<file path="src/rtl/lsu_pkg.sv">
// Shared definitions for the load/store initiator: funct3 codes, FSM states
// and request-decode helpers.
package lsu_pkg;

    localparam logic [2:0] F3_B      = 3'b000;
    localparam logic [2:0] F3_H      = 3'b001;
    localparam logic [2:0] F3_W      = 3'b010;
    localparam logic [2:0] F3_BU     = 3'b100;
    localparam logic [2:0] F3_HU     = 3'b101;
    localparam logic [2:0] CTRL_IDLE = 3'b111;

    typedef enum logic [1:0] {
        IDLE   = 2'd0,
        ACCESS = 2'd1,
        SPLIT  = 2'd2,
        RESP   = 2'd3
    } state_t;

    // Access size in bytes (1, 2 or 4) from the low funct3 bits.
    function automatic logic [2:0] accessSize(input logic [2:0] funct3);
        case (funct3[1:0])
            2'b00:   return 3'd1;
            2'b01:   return 3'd2;
            default: return 3'd4;
        endcase
    endfunction

    // Stores only take signed codes; loads additionally take BU/HU.
    function automatic logic isLegal(input logic write, input logic [2:0] funct3);
        if (write)
            return (funct3 == F3_B) || (funct3 == F3_H) || (funct3 == F3_W);
        else
            return (funct3 == F3_B)  || (funct3 == F3_H)  || (funct3 == F3_W) ||
                   (funct3 == F3_BU) || (funct3 == F3_HU);
    endfunction

endpackage

</file>
<file path="src/rtl/lsu_extend.sv">
// Sign/zero extension of a raw little-endian word according to funct3.
module lsu_extend
    import lsu_pkg::*;
(
    input  logic [31:0] raw_i,
    input  logic [2:0]  funct3_i,
    output logic [31:0] ext_o
);

    // Select the low byte/half and extend it; words pass through.
    always_comb begin
        ext_o = raw_i;
        case (funct3_i)
            F3_B:    ext_o = {{24{raw_i[7]}}, raw_i[7:0]};
            F3_H:    ext_o = {{16{raw_i[15]}}, raw_i[15:0]};
            F3_BU:   ext_o = {24'b0, raw_i[7:0]};
            F3_HU:   ext_o = {16'b0, raw_i[15:0]};
            default: ext_o = raw_i;
        endcase
    end

endmodule

</file>
<file path="src/rtl/lsu_ctrl.sv">
// Load/store initiator between the execute stage and a byte-addressed RAM.
// Optional feature macro: MISALIGN_SPLIT_EN -- when defined, misaligned
// in-range accesses are split into sequential byte accesses; otherwise they
// are rejected with respErr.
//
// state  | meaning
// IDLE   | reqReady=1, waiting for a request
// ACCESS | single aligned RAM access (bus held idle for rejected requests)
// SPLIT  | one byte of a misaligned access per cycle
// RESP   | one-cycle response strobe
module lsu_ctrl
    import lsu_pkg::*;
#(
    parameter int unsigned DEPTH_BYTES = 32
) (
    input  logic        Clock,
    input  logic        nReset,
    input  logic        reqValid,
    output logic        reqReady,
    input  logic        reqWrite,
    input  logic [2:0]  reqFunct3,
    input  logic [31:0] reqAddr,
    input  logic [31:0] reqWData,
    output logic        respValid,
    output logic [31:0] respRData,
    output logic        respErr,
    output logic        writeRam,
    output logic [2:0]  ctrl,
    output logic [31:0] address,
    output logic [31:0] wData,
    input  logic [31:0] rData
);

    state_t      state_q, state_d;
    logic        write_q, write_d;
    logic [2:0]  funct3_q, funct3_d;
    logic [31:0] addr_q, addr_d;
    logic [31:0] data_q, data_d;
    logic [31:0] result_q, result_d;
    logic        err_q, err_d;
`ifdef MISALIGN_SPLIT_EN
    logic [1:0]  idx_q, idx_d;
    logic [2:0]  lat_size_m1;
`endif

    logic [2:0]  req_size;
    logic [2:0]  req_size_m1;
    logic [32:0] req_last;
    logic        req_oob;
    logic        req_misaligned;
    logic        req_legal;
    logic        req_reject;
    logic [31:0] ext_data;

    // Decode the incoming request; range is checked at 33 bits so it cannot wrap.
    always_comb begin
        req_size       = accessSize(reqFunct3);
        req_size_m1    = req_size - 3'd1;
        req_last       = {1'b0, reqAddr} + {30'b0, req_size_m1};
        req_oob        = req_last > 33'(DEPTH_BYTES - 1);
        req_misaligned = |(reqAddr[1:0] & req_size_m1[1:0]);
        req_legal      = isLegal(reqWrite, reqFunct3);
`ifdef MISALIGN_SPLIT_EN
        req_reject     = !req_legal || req_oob;
`else
        req_reject     = !req_legal || req_oob || req_misaligned;
`endif
    end

    lsu_extend u_extend (
        .raw_i    (result_q),
        .funct3_i (funct3_q),
        .ext_o    (ext_data)
    );

    // State and request registers.
    always_ff @(posedge Clock or negedge nReset) begin
        if (!nReset) begin
            state_q  <= IDLE;
            write_q  <= 1'b0;
            funct3_q <= 3'b000;
            addr_q   <= '0;
            data_q   <= '0;
            result_q <= '0;
            err_q    <= 1'b0;
`ifdef MISALIGN_SPLIT_EN
            idx_q    <= 2'd0;
`endif
        end else begin
            state_q  <= state_d;
            write_q  <= write_d;
            funct3_q <= funct3_d;
            addr_q   <= addr_d;
            data_q   <= data_d;
            result_q <= result_d;
            err_q    <= err_d;
`ifdef MISALIGN_SPLIT_EN
            idx_q    <= idx_d;
`endif
        end
    end

    // Next-state logic. Rejected requests still pass through ACCESS (with the
    // RAM bus idle) so every non-split response has the same 2-cycle latency.
    always_comb begin
        state_d  = state_q;
        write_d  = write_q;
        funct3_d = funct3_q;
        addr_d   = addr_q;
        data_d   = data_q;
        result_d = result_q;
        err_d    = err_q;
`ifdef MISALIGN_SPLIT_EN
        idx_d       = idx_q;
        lat_size_m1 = accessSize(funct3_q) - 3'd1;
`endif
        case (state_q)
            IDLE: begin
                if (reqValid) begin
                    write_d  = reqWrite;
                    funct3_d = reqFunct3;
                    addr_d   = reqAddr;
                    data_d   = reqWData;
                    result_d = '0;
                    err_d    = req_reject;
                    state_d  = ACCESS;
`ifdef MISALIGN_SPLIT_EN
                    if (!req_reject && req_misaligned) begin
                        state_d = SPLIT;
                        idx_d   = 2'd0;
                    end
`endif
                end
            end
            ACCESS: begin
                if (!err_q)
                    result_d = rData;
                state_d = RESP;
            end
`ifdef MISALIGN_SPLIT_EN
            SPLIT: begin
                result_d[8*idx_q +: 8] = rData[7:0];
                idx_d = idx_q + 2'd1;
                if ({1'b0, idx_q} == lat_size_m1)
                    state_d = RESP;
            end
`endif
            RESP: begin
                state_d = IDLE;
            end
            default: begin
                state_d = IDLE;
            end
        endcase
    end

    // Output decode; the RAM bus is idle outside ACCESS/SPLIT.
    always_comb begin
        reqReady  = (state_q == IDLE);
        respValid = 1'b0;
        respErr   = 1'b0;
        respRData = '0;
        writeRam  = 1'b0;
        ctrl      = CTRL_IDLE;
        address   = '0;
        wData     = '0;
        case (state_q)
            ACCESS: begin
                if (!err_q) begin
                    writeRam = write_q;
                    ctrl     = funct3_q;
                    address  = addr_q;
                    wData    = data_q;
                end
            end
`ifdef MISALIGN_SPLIT_EN
            SPLIT: begin
                writeRam = write_q;
                ctrl     = write_q ? F3_B : F3_BU;
                address  = addr_q + {30'b0, idx_q};
                wData    = {24'b0, data_q[8*idx_q +: 8]};
            end
`endif
            RESP: begin
                respValid = 1'b1;
                respErr   = err_q;
                respRData = (err_q || write_q) ? 32'b0 : ext_data;
            end
            default: begin
            end
        endcase
    end

endmodule
</file>
<file path="config.mk">
export PLATFORM = ihp-sg13g2
export DESIGN_NAME = lsu_ctrl
export DESIGN_NICKNAME = d
export VERILOG_FILES = /design/src/rtl/lsu_pkg.sv /design/src/rtl/lsu_extend.sv /design/src/rtl/lsu_ctrl.sv
export SDC_FILE = /design/constraint.sdc
export NUM_CORES = 1
export LEC_CHECK = 0
export BUFFER_PORTS_ARGS = -buffer_cell sg13g2_buf_2
export CAP_MARGIN = 10
export CORE_ASPECT_RATIO = 1.2
export CORE_MARGIN = 20
export CORE_UTILIZATION = 50
export DETAILED_ROUTE_END_ITERATION = 8
export PLACE_DENSITY = 0.82
export SYNTH_ARGS = -nofsm -noshare
export SYNTH_HDL_FRONTEND = slang
export SYNTH_SLANG_ARGS = --single-unit
</file>
<file path="constraint.sdc">
create_clock -name Clock -period 1.1 [get_ports Clock]
set_input_delay 0.11 -clock Clock [delete_from_list [all_inputs] [get_ports Clock]]
set_output_delay 0.11 -clock Clock [all_outputs]
set_load 0.01 [all_outputs]
</file>
-- Word-level counts from Yosys, hierarchy flattened
Cells that the tools add are included.
- flip-flop bits (word level): 103
- latch bits: 0
- memory bits (writable): 0
- memory bits (read-only): 0
- input port bits: 103
- output and inout bits: 103
- word-level logic and storage cells: 59
- memories: 0
- add/subtract/negate cells: 2
- multiply operators: 0
- divide/modulo/power cells: 0
- $lt $le $gt $ge: 1
- equal/unequal tests: 12
- shift operators: 0
- mux-type cells: 20
- bitwise logic cells: 1
- reductions and logical operators: 16
- operators by type and width (cell ; number):
    two-way mux 32 bit ; 8
    case mux 32 bit (4 select lines) ; 1
    case mux 32 bit (2 select lines) ; 1
    adder 32 x 3 -> 33 bit ; 1
    greater-than comparator 33 x 5 -> 1 bit, second input constant ; 1
    == test 3 bit, second input constant ; 4
    logical OR 1 bit ; 7
    == test 3 x 1 -> 1 bit, second input constant ; 2
    logical NOT 3 bit ; 2
    two-way mux 3 bit ; 2
    case mux 3 bit (2 select lines) ; 1
    two-way mux 1 bit ; 5
    == test 2 x 1 -> 1 bit, second input constant ; 2
    logical NOT 2 bit ; 2
    != test 2 bit, second input constant ; 2
    case mux 2 bit (2 select lines) ; 1
    == test 3 x 2 -> 1 bit, second input constant ; 1
    AND reduction 3 bit ; 1
    subtractor 3 x 1 -> 3 bit, second input constant ; 1
    AND 2 bit ; 1
    == test 2 bit, second input constant ; 1
    two-way mux 2 bit ; 1
    AND reduction 2 bit ; 1
    nonzero test 2 bit ; 1
    other kinds (2) ; 2

-- Longest topological paths before layout
Gate-level depths: netlist of the first run.
- depth after elaboration: 9
- gate-level depth with buffers: 8
- depth with buffers taken out: 5

-- Modules after synthesis
Synthesis of the first run repeated with hierarchy kept, for this count alone.
- cells, all modules: 477
- area total of the unflattened synthesis: 9188.7 µm²
- modules (own cells, without submodules) (module ; instances ; cells each ; area each (µm²) ; seq. area each (µm²)):
    lsu_ctrl ; 1 ; 421 ; 8517.4 ; 5045.8
    lsu_extend ; 1 ; 56 ; 671.3 ; 0.0

-- Worst setup path before layout of the first run
No wires, ideal clock.
- path type: reg2reg
- start: reg state_q[0]
- end: reg result_q[10]
- setup time: 0.118 ns
- data arrival time: 0.809 ns
- required time: 0.982 ns
- setup slack: 0.173 ns
- cell stages (with the launch flop): 9
- path buffers: 3
- period minus slack after synthesis: 0.927 ns
- cells stage by stage: dfrbpq_1 nor2_1 nand2_1 buf_4 nor2b_1 buf_4 buf_8 a22oi_1 inv_1
- word-level cells in the longest chain between the ends: 3
- elaborated cells between the ends (all ways): 7
- classes of those cells: eq/ne (3); mux (1); reduce/logical (3)
- ends and longest elaborated chain (item ; line ; source):
    start: declaration ; lsu_ctrl.sv:34 ; state_t state_q, state_d;
    start signal: assignment ; lsu_ctrl.sv:90 ; state_q <= state_d;
    logical NOT 2 bit * ; -- ;
    net reqReady ; lsu_ctrl.sv:19 ; output logic reqReady,
    != test 2 bit (no line) or nonzero test 2 bit (tied branches) ; -- ;
    AND reduction 3 bit (no line) ; -- ;
    end signal: assignment ; lsu_ctrl.sv:95 ; result_q <= result_d;
    end: declaration ; lsu_ctrl.sv:39 ; logic [31:0] result_q, result_d;
The timed path passes the listed nets; every way through them passes the cells marked *.
A chain may end at the register's enable or synchronous reset.

-- Final worst setup path of the first run
- start: reg state_q[0]
- end: out wData[20]
- word-level cells in the longest chain between the ends: 2
- ends and longest elaborated chain (item ; line ; source):
    == test 2 x 1 -> 1 bit ; lsu_ctrl.sv:167 ; case (state_q)
    two-way mux 32 bit ; lsu_ctrl.sv:167 ;
    end: declaration ; lsu_ctrl.sv:30 ; output logic [31:0] wData,
Every way passes these cells.

==> impl_results.md, run 1 <==
- Run status: complete, but fails checks
- Failing checks: fanout limit, setup timing
- Dpl hpwl: 17700 um
- Slew margin rel.: approximately 90%
- Clock Tree Buf Depth: 2
- RePlAce Congestion: between 0.5 and 0.6
- Capturing point of the worst reg2reg path: state_q[1]
- Multi-input combinational cell area: approximately 0.0033 mm^2
- Path depth of the worst reg2reg path: 12
- CTS tree: done
- Hold_sp: rData[30]
- Hold Path End: result_q[30]
- Post-DRT Antenna Nets: 0
- RSZ-0062 raised after global routing: yes
- Largest cells by area after synthesis: dfrbpq_1, mux2_1, and2_1
- H-tree levels: 4
- DRC violations left: 0
- Worst path max stage delay: around 0.2 ns
- Total GRT Usage: ~11%
- Final Worst Setup Slack: -0.215 ns
- PwrDens: 964 mW/mm^2
- Skew final: 0.00507 ns
- Unique cell type count in the Yosys netlist: 26
- Commonest non-fill, non-tap cell in the layout: buf_2
- Pin count of the biggest net entering global routing: 17
- Area growth syn-to-layout: 52.6%
- Hold path depth: 3
- Share of cells above drive strength 1: ~43%
- CP max FO: 8
- Antenna fix cells: 0
- Crit path DAT: about 1.2 ns
- Worst-Margin Slew: approximately 0.24 ns
- Int Power: between 10000 and 15000 uW
- I/O pin cnt: about 210
- Setup_tns: -15.06 ns
- Post-Place Worst Slack: -0.0267 ns
- Final net count: about 880
- Max Freq: roughly 760 MHz
- Total number of vias: 4653
- Syn avg cell area: between 15 and 20 um^2
- Maximum vdd drop: approximately 0.018 V
- Sequential power share: a little under three fifths
- Drt via density: 5.95
- Hold Vio Cnt, Final: 0
- CP Cell Sequence: nor2b_2 -> and2_2 -> buf_8 -> buf_16 -> and2_1 -> buf_2
- Total Wirelength: 25300 um
- Tmin final: ~1.3 ns
- Share of the synthesized area in the top cell type: between 50% and 60%
- Switching share of power: approximately a fifth
- Syn nets: between 500 and 600
- Initial drt markers: 280
- Flop-to-flop setup slack: -0.13 ns
- Core Area: between 0.015 and 0.02 mm^2
- Total CTS buffers: 17
- Power share of the clock group: between 20 and 30%
- Die height: approximately 190 um
- Vias in the first global route: approximately 4600
- Initial antenna violation count: 0
- Net Switching: about 2500 uW
- Yosys warnings: 1
- FF+latch count, synth: around 100
- Reg area: 0.00505 mm^2
- Drt first pass iters: 5
- Most frequent cells in the layout: buf_2, dfrbpq_1, and2_1, mux2_1, inv_1
- DIE AREA: 0.0300 mm^2
- Top Family by Delay on Critical Path: simple AND/OR/NAND/NOR gates
- Endpoints failing setup: approximately 110
- Worst r2r src: state_q[0]
- Cell row count: 37
- Crit start category: register
- Routed len/inst: around 32 um
- Initial Utilization: a little over half
- LEAKAGE: between 0.3 and 0.4 uW
- Well Taps: 0
- First-pass GRT wire length: ~35000 um
- Critical path class: register to output port
- CP bufs+invs: 3
- Area leader, netlist: dfrbpq_1
- Slowest CP cell: dfrbpq_2
- Netlist Area Pre-Place: 0.00884 mm^2
- Maxcap violations: 0
- Critical Path RT: 0.99 ns
- Clock transition at path regs: roughly 0.030 ns
- Max-fanout violation count: 1
- Final non-filler cell total: between 700 and 800
- Total gr overflow: 0
- Fill count: 589
- Overall die width: about 160 um
- Final Max Slew Viols: 0
- Syn Inst Count: ~440
- Worst setup EP type: output port
- Register area share after synthesis: between 50% and 60%
- CTS Sinks: about 100
- Later-pin clock latency in the skew report: 0.30 ns
- Ratio of final minimum period to clock period: 120%
- I/O Buffers: 205
- Worst Hold Class: primary input to register
- Share of total power in combinational logic: a little under a fifth
- Dpl cells: 684
- Root Driver: buf_8
[power groups by stage]
stage / Clock (uW) / Combinational (uW) / Sequential (uW)
after global placement: 0 / 1830 / 7330
final: 3270 / 2360 / 7370
after CTS: 3310 / 2140 / 7340
after global routing: 3460 / 2510 / 7470
after floorplan: 0 / 1450 / 7140
after detailed placement: 0 / 1920 / 7360
[logic make-up (layout without fill, tap and decap cells)]
kind of cell    after synthesis  after routing  synth area share, %
mux                          70             70                 14.4
buf+inv                      69            409                 6.92
flops                       103            103                 57.1
simple gates                129            129                 13.6
compound gates               71             71                 8.01
[sequential cells by signal, indices dropped and copies added (netlist names)]
| name | flops |
|---|---|
| data_q | 32 |
| addr_q | 32 |
| result_q | 32 |
| err_q | 1 |
| state_q | 2 |
| write_q | 1 |
| funct3_q | 3 |
[worst reg2reg max path, stage by stage, from the launching register on]
cell,delay (ns)
dfrbpq_2,0.20
nor2b_2,0.12
buf_1,0.09
buf_1,0.07
buf_1,0.07
buf_1,0.06
buf_2,0.07
buf_2,0.07
buf_2,0.07
buf_2,0.07
buf_2,0.07
buf_2,0.07
buf_1,0.06
[cell type report]
class	count	area share [%]
flip-flops and latches	103	37.5
repair buffers	348	30.3
multi-input cells	270	24.8
clock buffers	17	5.56
inverters	35	1.47
clock inverters	9	0.363
[cell usage after synthesis]
master	instances
dfrbpq_1	103
and2_1	74
mux2_1	68
inv_1	35
a22oi_1	33
a21oi_1	27
nand2_1	19
buf_2	18
o21ai_1	10
nand4_1	7
nor2_1	7
buf_4	6
buf_8	6
buf_1	4
nor4_1	4
or3_1	4
nand2b_1	3
nor2b_1	3
or4_1	3
mux2_2	2
a221oi_1	1
and4_1	1
nand3_1	1
nor3_1	1
nor3_2	1
nor4_2	1
[timing repair]
action / in CTS / in global routing
endpoints found under the setup margin: 101 / 180
hold buffers: 30 / 6
resized for setup: 84 / 56
pin swaps: 5 / 8
setup buffers: 31 / 12
endpoints found under the hold margin: 30 / 6
[worst max-delay path by stage]
stage	from	to	cells past startpoint
floorplan	state_q[0]	result_q[10]	8
global placement	reqAddr[9]	err_q	6
detailed placement	state_q[0]	wData[17]	6
CTS	state_q[0]	wData[8]	6
global route	state_q[0]	wData[20]	6
finish	state_q[0]	wData[20]	6
[metrics by stage]
stage | utilization, % | hold WS, ns | cell area (um^2) | total power [uW]
after detailed placement | 64.6 | 0.282 | 10900 | 9270
after CTS | 76.4 | 0.000241 | 12900 | 12800
after global placement | 64.6 | 0.272 | 10900 | 9160
after global routing | 79.7 | 0.00232 | 13500 | 13400
final | 79.7 | 0.0160 | 13500 | 13000
after floorplan | - | 0.207 | 8840 | 8590
[routing by layer]
metal	up-vias	track usage (%)	wire length, um
Metal3	212	13.9	9090
Metal2	2172	31.0	14700
Metal4	0	0.646	1490
Metal1	2269	-	-
Metal5	-	0	0
Note: power is estimated with default switching activity, not from simulation.
==> run 2, diff against run 1 <==
- REMOVE_ABC_BUFFERS: not set -> 1
==> impl_results.md, run 2 (synthesis gave the netlist of run 1 again) <==
- Run status: complete, but fails checks
- Failing checks: fanout limit, setup timing
- I/O Buffers: 205 (unchanged)
- Initial antenna violation count: 0 (unchanged)
- Final Hold Slack: 0.00944 ns (-0.00653 ns)
- Initial drt markers: 242 (-14%)
- Multi-input combinational cell area: 0.00334 mm^2 (-0.22%)
- Total gr overflow: 0 (unchanged)
- Pin count of the biggest net entering global routing: 17 (unchanged)
- Drt via density: 5.94 (-0.17%)
- Worst setup EP type: output port
- First-pass GRT wire length: 34200 um (-3.3%)
- Overall die width: 161 um (unchanged)
- Switching share of power: 18.9% (-0.35 points)
- Critical Path RT: 0.99 ns (about the same)
- Total CTS buffers: 17 (unchanged)
- Int Power: 10400 uW (-0.96%)
- Worst path max stage delay: 0.20 ns (about the same)
- Most frequent cells in the layout: buf_2, dfrbpq_1, and2_1, mux2_1, inv_1
- Critical path class: register to output port
- Cell row count: 37 (unchanged)
- Area growth syn-to-layout: 46.0%
- Later-pin clock latency in the skew report: 0.29 ns (about the same)
- Dpl cells: 679 (-0.73%)
- Drt first pass iters: 4 (-1)
- Total number of vias: 4449 (-4.4%)
- CP Cell Sequence: nor2b_2 -> and2_2 -> buf_8 -> buf_8 -> buf_8 -> and2_1 -> buf_2
- Clock Tree Buf Depth: 2 (unchanged)
- Hold_sp: reqWData[29]
- Max-fanout violation count: 1 (unchanged)
- H-tree levels: 4 (unchanged)
- Path depth of the worst reg2reg path: 8 (-4)
- RSZ-0062 raised after global routing: yes
- Root Driver: buf_8
- DRC violations left: 0 (unchanged)
- Hold Path End: data_q[29]
- Final net count: 845 (-3.8%)
- Flop-to-flop setup slack: 0.02 ns (+0.15 ns)
- Tmin final: 1.29 ns (-0.0276 ns)
- Top cell by count, worst path: buf_8
- Core Area: 0.0169 mm^2 (unchanged)
- RePlAce Congestion: 0.591 (+1.9%)
- Post-Place Cell Area: 0.0110 mm^2 (+0.32%)
- Well Taps: 0 (unchanged)
- Vias in the first global route: 4517 (-1.2%)
- Initial Utilization: 52.3% (unchanged)
- Endpoints failing setup: 100 (-12%)
- Share of cells above drive strength 1: 42.2% (-0.65 points)
- PwrDens: 993 mW/mm^2 (+3.0%)
- Final Instance Area: 0.0129 mm^2 (-4.3%)
- Crit path DAT: 1.18 ns (-0.02 ns)
- Final Max Slew Viols: 0 (unchanged)
- Clock transition at path regs: 0.03 ns (about the same)
- Routed len/inst: 32.0 um (-0.89%)
- Worst Hold Class: primary input to register
- Share of total power in combinational logic: 16.9% (-1.3 points)
- Maximum vdd drop: 0.0419 V (+130%)
- Hold Vio Cnt, Final: 0 (unchanged)
- Skew final: 0.00440 ns (-0.000666 ns)
- Antenna fix cells: 0 (unchanged)
- Setup_tns: -13.34 ns (+1.72 ns)
- Reg area: 0.00505 mm^2 (about the same)
- Die height: 186 um (unchanged)
- Max Freq: 777 MHz (+2.1%)
- Slew margin rel.: 90.9% (+0.58 points)
- CP max FO: 8 (unchanged)
- Dpl hpwl: 17100 um (-3.5%)
- Power share of the clock group: 25.8% (+0.7 points)
- Post-DRT Antenna Nets: 0 (unchanged)
- Fill count: 648 (+10%)
- Final non-filler cell total: 749 (-4.2%)
- Maxcap violations: 0 (unchanged)
- Post-Place Worst Slack: -0.0288 ns (-0.00215 ns)
- Worst-Margin Slew: 0.229 ns (-0.0144 ns)
- Capturing point of the worst reg2reg path: result_q[16]
- Total Wirelength: 24000 um (-5.1%)
- LEAKAGE: 0.384 uW (+4.3%)
- CTS tree: done
- Worst r2r src: state_q[0]
- DIE AREA: 0.0300 mm^2 (unchanged)
- Net Switching: 2430 uW (-3.1%)
- Largest regs: addr_q: 32 flops, data_q: 32 flops, result_q: 32 flops
- Crit start category: register
- Ratio of final minimum period to clock period: 117% (-2.5 points)
- I/O pin cnt: 206 (unchanged)
- CP bufs+invs: 4 (+1)
- Commonest non-fill, non-tap cell in the layout: buf_2
- CTS Sinks: 103 (unchanged)
- Total GRT Usage: 10.4% (-0.45 points)
- Slowest CP cell: dfrbpq_2
- Final Worst Setup Slack: -0.187 ns (+0.0276 ns)
- Sequential power share: 57.3% (+0.6 points)
- Top Family by Delay on Critical Path: simple AND/OR/NAND/NOR gates
- Hold path depth: 2 (-1)
-- run 2: timing repair --
item | CTS | global route
pin swaps | 5 | 12
resized for setup | 70 | 28
setup endpoints to repair | 126 | 174
endpoints found under the hold margin | 16 | 3
setup buffers | 18 | 7
hold buffers | 16 | 3
-- run 2: worst max-delay path by stage --
stage,endpoint,cells past startpoint,start
after floorplan,result_q[0],5,state_q[0]
after global placement,data_q[22],6,state_q[1]
after detailed placement,address[30],6,state_q[0]
after CTS,address[14],7,state_q[0]
after global routing,address[25],7,state_q[0]
final,address[14],7,state_q[0]
-- run 2: cell type report --
cell class / instances / share of cell area, %
flip-flops and latches: 103 / 39.2
repair buffers: 315 / 27.3
multi-input cells: 270 / 25.9
clock inverters: 9 / 0.379
clock buffers: 17 / 5.80
inverters: 35 / 1.52
-- run 2: stage by stage --
step | total power, uW | utilization [%]
6_report | 12800 | 76.3
5_1_grt | 13300 | 76.3
4_1_cts | 12600 | 74.5
3_5_place_dp | 9210 | 64.8
3_3_place_gp | 9090 | 64.8
2_1_floorplan | 8650 | -
-- run 2: worst register-to-register path, stage by stage, from the launching register on --
cell and delay [ns]:
dfrbpq_2 0.20, nor2b_2 0.12, and2_2 0.14, buf_1 0.09, nor2b_2 0.06, buf_8 0.10
buf_1 0.09, a22oi_1 0.11, inv_1 0.07
-- run 2: power by group through the flow --
stage	clock network [uW]	registers, uW	logic (uW)
floorplan	0	7210	1440
global placement	0	7320	1770
detailed placement	0	7350	1860
CTS	3320	7340	1980
global route	3480	7460	2330
finish	3300	7350	2170
-- run 2: metal layers --
metal / vias to the layer above / global-route usage [%] / wire length, um
Metal1: 2207 / - / -
Metal2: 2106 / 28.3 / 13600
Metal3: 132 / 14.7 / 9650
Metal4: 4 / 0.138 / 777
Metal5: - / 0 / 14
==> run 3, diff against run 2 <==
- PLACE_DENSITY: 0.82 -> not set
- PLACE_DENSITY_LB_ADDON: not set -> 0.1
==> impl_results.md, run 3 (synthesis gave the netlist of run 1 again) <==
- DRC violations left: 0 (unchanged)
- RSZ-0062 raised after global routing: yes
- Total number of vias: 4484 (+0.79%)
- Endpoints failing setup: 100 (unchanged)
- Maximum vdd drop: 0.0140 V (-67%)
- Post-Place Cell Area: 0.0110 mm^2 (about the same)
- I/O Buffers: 205 (unchanged)
- Crit start category: register
- Wl on Metal2: 13600 um (+0.58%)
- Dpl cells: 687 (+1.2%)
- CTS tree: done
- Antenna fix cells: 0 (unchanged)
- Run status: complete, but fails checks
- Final Worst Setup Slack: -0.174 ns (+0.0133 ns)
- Max Freq: 785 MHz (+1.0%)
- Die height: 186 um (unchanged)
- Drt via density: 5.68 (-4.3%)
- Max-fanout violation count: 1 (unchanged)
- Final Instance Area: 0.0135 mm^2 (+4.8%)
- DIE AREA: 0.0300 mm^2 (unchanged)
- Max layer used: Metal4
- Critical path class: register to output port
- Hold Vio Cnt, Final: 0 (unchanged)
- Area growth syn-to-layout: 53.1%
- Total GRT Usage: 10.3% (-0.073 points)
- LEAKAGE: 0.358 uW (-6.8%)
- Largest regs: addr_q: 32 flops, data_q: 32 flops, result_q: 32 flops
- Hold path depth: 2 (unchanged)
- Clock transition at path regs: 0.03 ns (about the same)
- Maxcap violations: 0 (unchanged)
- Worst-Margin Slew: 0.245 ns (+0.0162 ns)
- CP max FO: 6 (-2)
- Skew final: 0.00731 ns (+0.00290 ns)
- Commonest non-fill, non-tap cell in the layout: buf_2
- PwrDens: 951 mW/mm^2 (-4.3%)
- Hold_sp: reqWData[27]
- Metal4 wire length: 474 um (-39%)
- First-pass GRT wire length: 33900 um (-0.69%)
- Flop-to-flop setup slack: 0 ns (-0.02 ns)
- Dpl hpwl: 17700 um (+3.4%)
- RePlAce Congestion: 0.590 (-0.20%)
- Pin count of the biggest net entering global routing: 17 (unchanged)
- Tmin final: 1.27 ns (-0.0133 ns)
- Hold Path End: data_q[27]
- Worst setup EP type: output port
- Root Driver: buf_8
- Slew margin rel.: 90.2% (-0.65 points)
- Worst r2r src: state_q[0]
- Vias in the first global route: 4621 (+2.3%)
- Drt first pass iters: 4 (unchanged)
- Critical Path RT: 0.99 ns (about the same)
- Crit path launch: state_q[0]
- Worst Hold Class: primary input to register
- I/O pin cnt: 206 (unchanged)
- CTS Sinks: 103 (unchanged)
- Final net count: 885 (+4.7%)
- Final non-filler cell total: 789 (+5.3%)
- Fill count: 631 (-2.6%)
- Routed len/inst: 30.3 um (-5.5%)
- Total Wirelength: 23900 um (-0.43%)
- Total CTS buffers: 17 (unchanged)
- Clock Tree Buf Depth: 2 (unchanged)
- Metal3 WL: 9780 um (+1.4%)
- Initial drt markers: 220 (-9.1%)
- Well Taps: 0 (unchanged)
- Capturing point of the worst reg2reg path: result_q[26]
- Most frequent cells in the layout: buf_2, dfrbpq_1, and2_1, mux2_1, dlygate4sd3_1
- Initial Utilization: 52.3% (unchanged)
- Post-DRT Antenna Nets: 0 (unchanged)
- Overall die width: 161 um (unchanged)
- Final Hold Slack: 0.0146 ns (+0.00521 ns)
- Share of cells above drive strength 1: 40.8% (-1.4 points)
- Failing checks: fanout limit, setup timing
- Path depth of the worst reg2reg path: 7 (-1)
- Core Area: 0.0169 mm^2 (unchanged)
- H-tree levels: 4 (unchanged)
- Later-pin clock latency in the skew report: 0.30 ns (about the same)
- Crit path DAT: 1.16 ns (-0.02 ns)
- Total gr overflow: 0 (unchanged)
- Cell row count: 37 (unchanged)
- Initial antenna violation count: 0 (unchanged)
- Ratio of final minimum period to clock period: 116% (-1.2 points)
- Final Max Slew Viols: 0 (unchanged)
## run 3: cell types whose count changed in the layout (fill, tap and decap cells not counted), sizes merged
cell	before	now
dlygate4sd3	19	51
buf	313	321
## run 3: critical path: stages, from the launching register on
cell,delay (ns)
dfrbpq_2,0.20
nor2b_2,0.11
and2_2,0.17
buf_8,0.12
buf_16,0.08
and2_1,0.10
buf_2,0.09
## run 3: cell type report
type / count / area [um^2] / share of cell area [%]
sequential: 103 / 5050 / 37.4
timing repair buffer: 355 / 4140 / 30.6
multi-input combinational: 270 / 3350 / 24.7
clock buffer: 17 / 749 / 5.54
inverter: 35 / 196 / 1.45
clock inverter: 9 / 49.0 / 0.362
## run 3: where the power goes
group / total, uW / internal [uW] / switching (uW)
Combinational: 2260 / 1450 / 812
Sequential: 7310 / 6830 / 476
Clock: 3290 / 2200 / 1090
Total: 12900 / 10500 / 2380
## run 3: stage by stage
stage          utilization (%)  TNS (ns)  setup slack (ns)  total power (uW)
3_5_place_dp              64.8    -0.339           -0.0320              9260
5_1_grt                   80.0    -20.55            -0.234             13300
4_1_cts                   76.4    -14.89            -0.171             12700
3_3_place_gp              64.8         0            0.0493              9170
6_report                  80.0    -13.72            -0.174             12900
2_1_floorplan                -   -161.11             -1.55              8650
## run 3: per-layer routing
layer | global-route usage, % | up-vias
Metal1 | - | 2285
Metal2 | 27.4 | 2102
Metal3 | 15.3 | 97
Metal4 | 0 | 0
Metal5 | 0 | -
## run 3: worst max path at each step
stage | end | slack, ns | cells after the start
final | wData[5] | -0.17 | 6
after global routing | wData[24] | -0.23 | 6
after CTS | wData[24] | -0.17 | 6
after detailed placement | wData[15] | -0.03 | 6
after global placement | address[22] | 0.05 | 6
after floorplan | result_q[0] | -1.55 | 5
## run 3: repair_timing
action / 4_1_cts / 5_1_grt
hold buffers: 39 / 12
endpoints found under the setup margin: 101 / 133
resized for setup: 58 / 59
gates cloned: 0 / 0
setup buffers: 12 / 14
pin swaps: 6 / 11
hold endpoints to repair: 39 / 12
